==> src/rtl/nibble_bus_pkg.sv <==
`default_nettype none
// ============================================================================
// Module   : nibble_bus_pkg
// Purpose  : Shared widths, I/O page map and decode helper for the responder.
// Revision : 1.0
// ============================================================================
package nibble_bus_pkg;

  localparam int ADDR_W = 12;
  localparam int DATA_W = 4;

  localparam logic [ADDR_W-1:0] IO_BASE = 12'hFF0;

  localparam logic [3:0] OFF_CNT0   = 4'h0;
  localparam logic [3:0] OFF_CNT1   = 4'h1;
  localparam logic [3:0] OFF_CNT2   = 4'h2;
  localparam logic [3:0] OFF_CMP0   = 4'h4;
  localparam logic [3:0] OFF_CMP1   = 4'h5;
  localparam logic [3:0] OFF_CMP2   = 4'h6;
  localparam logic [3:0] OFF_STATUS = 4'h8;
  localparam logic [3:0] OFF_GPIO   = 4'hA;
  localparam logic [3:0] OFF_ID     = 4'hF;

  localparam int STATUS_MATCH_BIT = 0;
  localparam int STATUS_IRQEN_BIT = 1;

  typedef enum logic [1:0] {
    TGT_RAM  = 2'd0,
    TGT_IO   = 2'd1,
    TGT_NONE = 2'd2
  } target_e;

  function automatic target_e decode_target(input logic [ADDR_W-1:0] addr,
                                            input int ram_depth);
    if ({20'd0, addr} < 32'(ram_depth)) begin
      return TGT_RAM;
    end else if (addr[ADDR_W-1:4] == IO_BASE[ADDR_W-1:4]) begin
      return TGT_IO;
    end else begin
      return TGT_NONE;
    end
  endfunction

endpackage
`default_nettype wire

==> src/rtl/nibble_bus_responder_timer.sv <==
`default_nettype none
// ============================================================================
// Module   : nibble_tick_timer
// Purpose  : Prescaled 12-bit tick counter with compare, match flag, irq
//            enable and high-byte snapshot for the I/O page.
// Revision : 1.0
// ============================================================================
module nibble_tick_timer
  import nibble_bus_pkg::*;
#(
  parameter int TICK_DIV = 1
) (
  input  logic              clk,
  input  logic              rst,
  input  logic              i_cnt0_rd,
  input  logic [2:0]        i_cmp_we,
  input  logic              i_status_we,
  input  logic [DATA_W-1:0] i_wdata,
  output logic [DATA_W-1:0] o_cnt0_rdata,
  output logic [DATA_W-1:0] o_cnt1_rdata,
  output logic [DATA_W-1:0] o_cnt2_rdata,
  output logic [DATA_W-1:0] o_cmp0_rdata,
  output logic [DATA_W-1:0] o_cmp1_rdata,
  output logic [DATA_W-1:0] o_cmp2_rdata,
  output logic [DATA_W-1:0] o_status_rdata,
  output logic              o_irq
);

  localparam int               PRE_W    = (TICK_DIV > 1) ? $clog2(TICK_DIV) : 1;
  localparam logic [PRE_W-1:0] PRE_LAST = PRE_W'(TICK_DIV - 1);

  logic [PRE_W-1:0]  r_presc;
  logic [ADDR_W-1:0] r_count;
  logic [ADDR_W-1:0] r_cmp;
  logic [7:0]        r_snap;
  logic              r_match;
  logic              r_irq_en;

  logic              w_tick;
  logic [ADDR_W-1:0] w_count_inc;
  logic              w_match_set;
  logic              w_match_clr;

  assign w_tick      = (r_presc == PRE_LAST);
  assign w_count_inc = r_count + 12'd1;
  // Compare against the counter value the tick produces; a CMP write alone never matches.
  assign w_match_set = w_tick && (w_count_inc == r_cmp);
  assign w_match_clr = i_status_we && i_wdata[STATUS_MATCH_BIT];

  always_ff @(posedge clk) begin
    if (rst) begin
      r_presc  <= '0;
      r_count  <= '0;
      r_cmp    <= '0;
      r_snap   <= '0;
      r_match  <= 1'b0;
      r_irq_en <= 1'b0;
    end else begin
      r_presc <= w_tick ? '0 : r_presc + PRE_W'(1);
      if (w_tick) begin
        r_count <= w_count_inc;
      end
      // Snapshot takes the pre-increment high byte so CNT0..CNT2 stay coherent.
      if (i_cnt0_rd) begin
        r_snap <= r_count[ADDR_W-1:4];
      end
      for (int i = 0; i < 3; i++) begin
        if (i_cmp_we[i]) begin
          r_cmp[i*DATA_W +: DATA_W] <= i_wdata;
        end
      end
      if (i_status_we) begin
        r_irq_en <= i_wdata[STATUS_IRQEN_BIT];
      end
      if (w_match_set) begin
        r_match <= 1'b1;
      end else if (w_match_clr) begin
        r_match <= 1'b0;
      end
    end
  end

  assign o_cnt0_rdata   = r_count[3:0];
  assign o_cnt1_rdata   = r_snap[3:0];
  assign o_cnt2_rdata   = r_snap[7:4];
  assign o_cmp0_rdata   = r_cmp[3:0];
  assign o_cmp1_rdata   = r_cmp[7:4];
  assign o_cmp2_rdata   = r_cmp[11:8];
  assign o_status_rdata = {2'b00, r_irq_en, r_match};
  assign o_irq          = r_match & r_irq_en;

endmodule
`default_nettype wire

==> src/rtl/nibble_bus_responder.sv <==
`default_nettype none
// ============================================================================
// Module   : nibble_bus_responder
// Purpose  : CPU bus responder: address decode, nibble RAM, I/O page
//            (timer, GPIO, ID) and the registered read-data path.
// Revision : 1.0
// ============================================================================
module nibble_bus_responder
  import nibble_bus_pkg::*;
#(
  parameter int              RAM_DEPTH = 64,
  parameter int              TICK_DIV  = 1,
  parameter logic [DATA_W-1:0] ID_VALUE  = 4'hA
) (
  input  logic              clk,
  input  logic              rst,
  input  logic [ADDR_W-1:0] i_bus_addr,
  input  logic              i_bus_data_rw,
  input  logic [DATA_W-1:0] i_bus_data_in,
  output logic [DATA_W-1:0] o_bus_data_out,
  output logic [DATA_W-1:0] o_gpio_out,
  output logic              o_irq
);

  localparam int RAM_AW = (RAM_DEPTH > 1) ? $clog2(RAM_DEPTH) : 1;

  logic [DATA_W-1:0] r_ram [RAM_DEPTH];
  logic [DATA_W-1:0] r_gpio;
  logic [DATA_W-1:0] r_rdata;

  target_e           w_target;
  logic [3:0]        w_off;
  logic              w_io_rd;
  logic              w_io_wr;
  logic [RAM_AW-1:0] w_ram_idx;
  logic [DATA_W-1:0] w_rdata;

  logic [DATA_W-1:0] w_cnt0_rdata;
  logic [DATA_W-1:0] w_cnt1_rdata;
  logic [DATA_W-1:0] w_cnt2_rdata;
  logic [DATA_W-1:0] w_cmp0_rdata;
  logic [DATA_W-1:0] w_cmp1_rdata;
  logic [DATA_W-1:0] w_cmp2_rdata;
  logic [DATA_W-1:0] w_status_rdata;

  assign w_target  = decode_target(i_bus_addr, RAM_DEPTH);
  assign w_off     = i_bus_addr[3:0];
  assign w_io_rd   = (w_target == TGT_IO) && !i_bus_data_rw;
  assign w_io_wr   = (w_target == TGT_IO) &&  i_bus_data_rw;
  assign w_ram_idx = i_bus_addr[RAM_AW-1:0];

  nibble_tick_timer #(
    .TICK_DIV (TICK_DIV)
  ) u_timer (
    .clk            (clk),
    .rst            (rst),
    .i_cnt0_rd      (w_io_rd && (w_off == OFF_CNT0)),
    .i_cmp_we       ({w_io_wr && (w_off == OFF_CMP2),
                      w_io_wr && (w_off == OFF_CMP1),
                      w_io_wr && (w_off == OFF_CMP0)}),
    .i_status_we    (w_io_wr && (w_off == OFF_STATUS)),
    .i_wdata        (i_bus_data_in),
    .o_cnt0_rdata   (w_cnt0_rdata),
    .o_cnt1_rdata   (w_cnt1_rdata),
    .o_cnt2_rdata   (w_cnt2_rdata),
    .o_cmp0_rdata   (w_cmp0_rdata),
    .o_cmp1_rdata   (w_cmp1_rdata),
    .o_cmp2_rdata   (w_cmp2_rdata),
    .o_status_rdata (w_status_rdata),
    .o_irq          (o_irq)
  );

  // RAM contents deliberately survive reset.
  always_ff @(posedge clk) begin
    if (i_bus_data_rw && (w_target == TGT_RAM)) begin
      r_ram[w_ram_idx] <= i_bus_data_in;
    end
  end

  always_ff @(posedge clk) begin
    if (rst) begin
      r_gpio <= '0;
    end else if (w_io_wr && (w_off == OFF_GPIO)) begin
      r_gpio <= i_bus_data_in;
    end
  end

  always_comb begin
    w_rdata = '0;
    unique case (w_target)
      TGT_RAM: w_rdata = r_ram[w_ram_idx];
      TGT_IO: begin
        case (w_off)
          OFF_CNT0:   w_rdata = w_cnt0_rdata;
          OFF_CNT1:   w_rdata = w_cnt1_rdata;
          OFF_CNT2:   w_rdata = w_cnt2_rdata;
          OFF_CMP0:   w_rdata = w_cmp0_rdata;
          OFF_CMP1:   w_rdata = w_cmp1_rdata;
          OFF_CMP2:   w_rdata = w_cmp2_rdata;
          OFF_STATUS: w_rdata = w_status_rdata;
          OFF_GPIO:   w_rdata = r_gpio;
          OFF_ID:     w_rdata = ID_VALUE;
          default:    w_rdata = '0;
        endcase
      end
      default: w_rdata = '0;
    endcase
  end

  // Write cycles leave the last read value on the bus.
  always_ff @(posedge clk) begin
    if (rst) begin
      r_rdata <= '0;
    end else if (!i_bus_data_rw) begin
      r_rdata <= w_rdata;
    end
  end

  assign o_bus_data_out = r_rdata;
  assign o_gpio_out     = r_gpio;

endmodule
`default_nettype wire
==> config.mk <==
export PLATFORM = asap7
export DESIGN_NAME = nibble_bus_responder
export DESIGN_NICKNAME = d
export VERILOG_FILES = /design/src/rtl/nibble_bus_pkg.sv /design/src/rtl/nibble_bus_responder_timer.sv /design/src/rtl/nibble_bus_responder.sv
export SDC_FILE = /design/constraint.sdc
export NUM_CORES = 1
export LEC_CHECK = 0
export ABC_AREA = 1
export BUFFER_PORTS_ARGS = -buffer_cell BUFx2_ASAP7_75t_R
export CORE_MARGIN = 2
export CORE_UTILIZATION = 30
export CORNER = TC
export CTS_CLUSTER_SIZE = 20
export DETAILED_ROUTE_END_ITERATION = 7
export MAX_ROUTING_LAYER = M5
export PLACE_DENSITY_LB_ADDON = 0.2
export RECOVER_POWER = 50
export SLEW_MARGIN = 20
export SYNTH_ARGS = -nofsm -noshare
export SYNTH_HDL_FRONTEND = slang
export SYNTH_SLANG_ARGS = --single-unit
==> constraint.sdc <==
# times in ps, capacitances in fF
create_clock -name clk -period 350 [get_ports clk]
set_input_delay 70 -clock clk [delete_from_list [all_inputs] [get_ports clk]]
set_output_delay 70 -clock clk [all_outputs]
set_load 2 [all_outputs]
==> results of run 1 <==
-- logic make-up (layout without fill, tap and decap cells) --
logic type                Yosys count  count (layout)  synth area share (%)
buffers and inverters             227             287                  6.03
other                               1               1                0.0209
DFF                               299             299                  41.6
xor gates and xnor gates            8               8                 0.626
and+or+nand+nor                   501             501                  22.3
AOI/OAI and AO/OA                 564             564                  29.5
-- cell type report --
class / instances / area share (%)
Clock buffer: 32 / 3.11
Timing Repair Buffer: 109 / 4.37
Inverter: 146 / 2.87
Tie cell: 1 / 0.0193
Sequential cell: 299 / 38.5
Tap cell: 243 / 3.13
Multi-Input combinational cell: 1073 / 48.0
-- power by group through the flow --
| stage | Sequential [W] | Combinational [W] | Clock, W |
|---|---|---|---|
| 5_1_grt | 0.00103 | 0.000196 | 0.000806 |
| 3_3_place_gp | 0.00107 | 0.000190 | 0 |
| 4_1_cts | 0.00103 | 0.000190 | 0.000778 |
| 2_1_floorplan | 0.00106 | 0.000145 | 0 |
| 3_5_place_dp | 0.00107 | 0.000190 | 0 |
| 6_report | 0.00103 | 0.000187 | 0.000765 |
-- critical path, cell delays in order (launching register included) --
cell and delay, ps:
DFFHQNx1 64, NOR2x2 33, NAND2x2 30, NOR2x2 31, NAND3x2 26, INVx2 18
NOR2x1 18, NAND2x1 14, NAND3x1 15, NOR2x1 18, AOI22x1 18, NOR2x1 12
-- sequential cells by signal (all words and copies together) (netlist names) --
register,count
o_gpio_out,4
u_timer.r_irq_en,1
u_timer.r_snap,8
u_timer.r_cmp,12
u_timer.r_presc,1
u_timer.r_match,1
o_bus_data_out,4
r_ram,256
u_timer.r_count,12
-- how the worst min path moves through the flow --
stage	start	endpoint	slack (ps)	cells past startpoint
finish	rst	o_bus_data_out[1]	10	2
global route	rst	o_bus_data_out[1]	6	2
CTS	rst	o_bus_data_out[0]	6	2
detailed placement	r_ram[53][1]	r_ram[53][1]	64	2
global placement	r_ram[17][0]	r_ram[17][0]	64	2
floorplan	r_ram[30][0]	r_ram[30][0]	63	2
-- cell usage in the layout (no fill, tap or decap), types with 21 or more instances in the layout --
| cell type | count |
|---|---|
| NOR2x1 | 262 |
| BUFx2 | 51 |
| BUFx3 | 50 |
| AO21x1 | 235 |
| OAI21x1 | 56 |
| AOI22x1 | 28 |
| NAND2x1 | 178 |
| OA22x2 | 52 |
| AOI21x1 | 21 |
| OAI22x1 | 45 |
| DFFHQNx1 | 299 |
| OA211x2 | 35 |
| OA21x2 | 58 |
| INVx1 | 139 |
-- metal layers --
layer / GRT usage [%] / routed length [µm] / vias to the layer above
M4: 0.959 / 250 / 65
M3: 13.7 / 2540 / 430
M6: - / 0 / 0
M5: 0.953 / 103 / 0
M7: - / 0 / -
M2: 15.8 / 2240 / 7871
M1: - / - / 5458
-- stage by stage --
step                      instance area [µm²]  util, %  setup slack (ps)  hold WS, ps
after global placement                    221     32.0             -14.5         64.3
after global routing                      226     32.8              30.0         5.94
final                                     226     32.8              42.6         9.74
after floorplan                           210        -              42.6         63.0
after CTS                                 228     33.0              44.6         5.58
after detailed placement                  221     32.0             -16.1         64.3
==> run summary, run 1 <==
### Layout
• **Storage cell area** 87.2 µm²
• **signed area change from the synthesized netlist to the final layout** 8.04%
• **share of layout cells above drive strength 1** 21.1%
• **Final Net Count** 1668
• **total of fill cells in the finished design** 3162
• **antenna diode instance count** 0
• **non-filler instance count after layout** 1903
• **area occupied by multi-input gates** 109 µm²

### Global routing
• **vias in the first global route** 12500
• **global-route wire length before repair** 7.61 mm
• **overflow left after global routing** 0
• **maximum number of pins on one net before global-route repair** 50
• **overall fraction of global-route tracks in use** 8.46%

### Drt
• **via total after detailed routing** 13800
• **average routed wire per standard cell** 2.70 µm
• **count of TritonRoute iterations in the first routing pass** 4
• **Total Routed Length** 5.13 mm
• **vias per cell** 7.26
• **violation count after the first detailed-routing iteration** 255
• **drc violations** 0
• **antenna-violating nets left** 0

### Floorplanning
• **DIE AREA** 926 µm²
• **area of the core** 690 µm²
• **I/O Pins** 28
• **initial cell density of the core** 30.4%
• **die height** 30.4 µm
• **Die Wd** 30.4 µm
• **Placement Rows** 97

### Synth
• **count of unique library cells instantiated by Yosys** 42
• **portion of synthesized cell area occupied by the leading cell type** 41.6%
• **average cell area after synthesis** 0.131 µm²
• **fraction of synthesis flops using an asynchronous set or reset pin** 0%
• **top cell type by total area after synthesis** DFFHQNx1
• **cell count after synthesis** 1600
• **most used standard cell by instance count after synthesis** DFFHQNx1
• **net count after synthesis** 1619
• **Commonest cells post-synth** DFFHQNx1, NOR2x1, AO21x1
• **Warnings, synthesis** 1
• **dominant synthesized flop cell** DFFHQNx1
• **area of the mapped netlist** 210 µm²
• **top cells by area, synth** DFFHQNx1, NOR2x1, AO21x1
• **sequential fraction of the synthesis area** 41.6%
• **register bit count reported by yosys** 299

### STA
• **remaining max-slew budget at the tightest pin** 47.2%
• **unrepaired setup endpoints after global routing** false
• **Worst-Margin Slew** 169 ps
• **final hold violation count** 0
• **setup violation total in the final timing report** 0
• **setup skew after layout** 6.78 ps
• **total negative setup slack** 0 ps
• **post-route minimum period** 307 ps
• **count of final max-slew check failures** 0
• **period utilization** 87.8%
• **maximum clock frequency** 3250 MHz

### Placement
• **number of placed instances with taps included** 1871
• **routability-driven placement congestion ratio** 0.629
• **DPL Wire Length** 3.59 mm
• **count of port buffers added during placement** 27

### Setup path
• **slack of the worst reg-to-reg path** 43 ps
• **endpoint of the worst setup timing path** u_timer.r_match
• **critical path start-end classification** reg -> reg
• **CP Capture Type** flip-flop
• **worst flop-to-flop path startpoint** u_timer.r_count[1]
• **required time reported for the critical path endpoint** 433 ps
• **capture point of the worst reg-to-reg path** u_timer.r_match
• **Critical Path Start Type** flip-flop
• **largest fanout on the critical path** 8
• **logic depth of the worst register-to-register path** 11
• **crit path DAT** 391 ps
• **worst setup path startpoint** u_timer.r_count[1]

### Power
• **fraction of power consumed by sequential logic** 52.1%
• **post-layout total power** 0.00199 W
• **relative contribution of the clock network to total power** 38.6%
• **portion of total power attributed to combinational logic** 9.4%
• **maximum vdd ir drop** 0.00328 V
• **Net Switching** 0.000482 W
• **Pwr per Cell Area** 8770 mW/mm²
• **LEAKAGE** 206 nW
• **net switching share of the total power** 24.3%
• **internal power** 0.00150 W

### Clocking
• **CTS H-tree depth** 1
• **post-CTS repair timing setup buffer count** 0
• **CTS Buffer Depth** 3
• **Post-CTS Hold Buffers** 0
• **buffer cell driving the clock tree root** BUFx8
• **clock transition at the register clock pins on the worst setup and hold paths after CTS** 16 ps
• **insertion delay of the later-clocked pin in the worst-skew pair** 89 ps
• **clock sink total** 299
• **post_cts resized** 0
• **CTS tree** built
• **clock buffer count from CTS** 19

### Flow run
• **max_cap viols** 0

### Worst hold path
• **Hold/Removal Path Class** in -> reg

### Status
• **run status** completed

Power figures use the tool's default switching activity.
==> run 2: changes to the inputs <==
- clock period: 350 -> 260 ps (I/O delays scaled with it)
==> run summary, run 2 (same netlist as run 1, synthesis figures left out) <==
### STA
• **Worst-Margin Slew** 148 ps
• **unrepaired setup endpoints after global routing** true
• **remaining max-slew budget at the tightest pin** 53.6%
• **worst hold margin** 20.5 ps
• **count of final max-slew check failures** 0
• **final hold violation count** 0
• **post-route minimum period** 284 ps
• **period utilization** 109%
• **setup skew after layout** 7.67 ps
• **worst-case setup margin in the final layout** -23.6 ps
• **setup violation total in the final timing report** 20
• **maximum clock frequency** 3530 MHz

### Power
• **LEAKAGE** 227 nW
• **maximum vdd ir drop** 0.00609 V
• **Pwr per Cell Area** 11400 mW/mm²
• **post-layout total power** 0.00271 W

### Drt
• **count of TritonRoute iterations in the first routing pass** 4
• **drc violations** 0
• **via total after detailed routing** 14200
• **vias per cell** 7.17
• **average routed wire per standard cell** 2.66 µm
• **Total Routed Length** 5.28 mm
• **antenna-violating nets left** 0
• **violation count after the first detailed-routing iteration** 210

### Worst hold path
• **worst hold stages** 4
• **Hold/Removal Path Class** in -> reg

### Setup path
• **Slowest cell on crit path** DFFHQNx1
• **CP Capture Type** flip-flop
• **logic depth of the worst register-to-register path** 9
• **worst flop-to-flop path startpoint** u_timer.r_count[0]
• **number of buffer and inverter instances along the worst setup path** 0
• **endpoint of the worst setup timing path** u_timer.r_match
• **capture point of the worst reg-to-reg path** u_timer.r_match
• **stage delay of the slowest cell on the critical path** 62 ps
• **critical path start-end classification** reg -> reg
• **number of cells on the critical path** 9
• **largest fanout on the critical path** 6
• **cell breakdown of the critical path** NOR2x2 > NAND2x2 > NOR2x2 > XOR2x2 > XOR2x2 > NAND3x1 > NOR2x1 > AOI22x1 > NOR2x1
• **worst setup path startpoint** u_timer.r_count[0]
• **required time reported for the critical path endpoint** 338 ps
• **Largest delay share family, worst path** simple AND/OR/NAND/NOR gates
• **Critical Path Start Type** flip-flop
• **slack of the worst reg-to-reg path** -24 ps
• **crit path DAT** 361 ps

### Layout
• **antenna diode instance count** 0
• **max reg flops** 256
• **signed area change from the synthesized netlist to the final layout** 13.5%
• **register with the most flip-flops** r_ram
• **biggest regs** r_ram x256, u_timer.r_cmp x12, u_timer.r_count x12
• **commonest cells after routing, fill and taps aside** DFFHQNx1, NOR2x1, AO21x1
• **non-filler instance count after layout** 1986
• **total non-filler cell area in the finished layout** 238 µm²
• **most common library cell in the layout ignoring fill and taps** DFFHQNx1
• **Final Net Count** 1755
• **fraction of the core area covered by cells at the end of the flow** 34.5%
• **share of layout cells above drive strength 1** 26.8%

### Global routing
• **global-route wire length before repair** 7.78 mm
• **vias in the first global route** 12800
• **overall fraction of global-route tracks in use** 8.68%
• **maximum number of pins on one net before global-route repair** 49
• **overflow left after global routing** 0

### Floorplanning
• **I/O Pins** 28
• **Placement Rows** 97
• **area of the core** 690 µm²
• **DIE AREA** 926 µm²
• **initial cell density of the core** 30.4%
• **Die Wd** 30.4 µm
• **die height** 30.4 µm

### Placement
• **number of placed instances with taps included** 1954
• **count of port buffers added during placement** 27
• **routability-driven placement congestion ratio** 0.621
• **cell area reported after detailed placement** 233 µm²
• **DPL Wire Length** 3.81 mm

### Status
• **run status** finished, violations left
• **violated checks** negative setup slack

### Clocking
• **CTS Buffer Depth** 3
• **buffer cell driving the clock tree root** BUFx8
• **clock transition at the register clock pins on the worst setup and hold paths after CTS** 16 ps
• **insertion delay of the later-clocked pin in the worst-skew pair** 89 ps
• **clock buffer count from CTS** 19
• **CTS tree** built
• **clock sink total** 299
• **CTS H-tree depth** 1

### Flow run
• **max_cap viols** 0

==> run 2: report_power, final <==
group	total, W	internal, W	leakage, nW	switching (W)
clock network	0.00104	0.000555	10.7	0.000483
registers	0.00139	0.00138	64.3	0.00000907
logic	0.000283	0.000116	152	0.000167
==> run 2: layout make-up <==
type / instances / area (µm²)
clock buffers: 27 / 6.91
clock inverters: 1 / 0.0729
fillers: 3143 / 452
inverters: 146 / 6.56
multi-input cells: 1073 / 111
flip-flops and latches: 299 / 87.2
well taps: 243 / 7.09
tie cells: 1 / 0.0437
repair buffers: 196 / 19.3
==> run 2: repair_timing <==
item                                    4_1_cts  5_1_grt
cloned                                        0        0
endpoints found under the setup margin        2        5
resized for setup                             0        3
endpoints found under the hold margin         3        0
setup buffers                                 1        2
hold buffers                                  1        0
pin swaps                                     0        2
==> run 2: worst min path at each step <==
stage	start	endpoint	slack [ps]
after floorplan	r_ram[30][0]	r_ram[30][0]	63
after global placement	r_ram[17][0]	r_ram[17][0]	64
after detailed placement	r_ram[30][3]	r_ram[30][3]	64
after CTS	rst	o_bus_data_out[1]	14
after global routing	i_bus_data_rw	o_bus_data_out[2]	15
final	i_bus_data_rw	o_bus_data_out[2]	21
==> run 2: layer usage <==
layer  wire length [µm]  share of wire (%)  GRT usage, %
M4                  273                5.2          1.05
M6                    0                  0             -
M7                    0                  0             -
M3                 2470                 47          13.2
M5                   86                1.6         0.834
M2                 2450                 46          17.2
==> run 2: metrics by stage <==
stage	setup slack (ps)	setup TNS, ps
after global placement	-60.8	-12640
after floorplan	-29.2	-3016
after CTS	-23.7	-23.7
final	-23.6	-71.9
after global routing	-31.6	-201
after detailed placement	-59.7	-12963
==> run 2: worst reg2reg max path, stage delays in order (launching register included) <==
cell and delay [ps]:
DFFHQNx1 62, NOR2x2 24, NAND2x2 20, NOR2x2 25, XOR2x2 47, XOR2x2 29, NAND3x1 18, NOR2x1 18
AOI22x1 18, NOR2x1 12
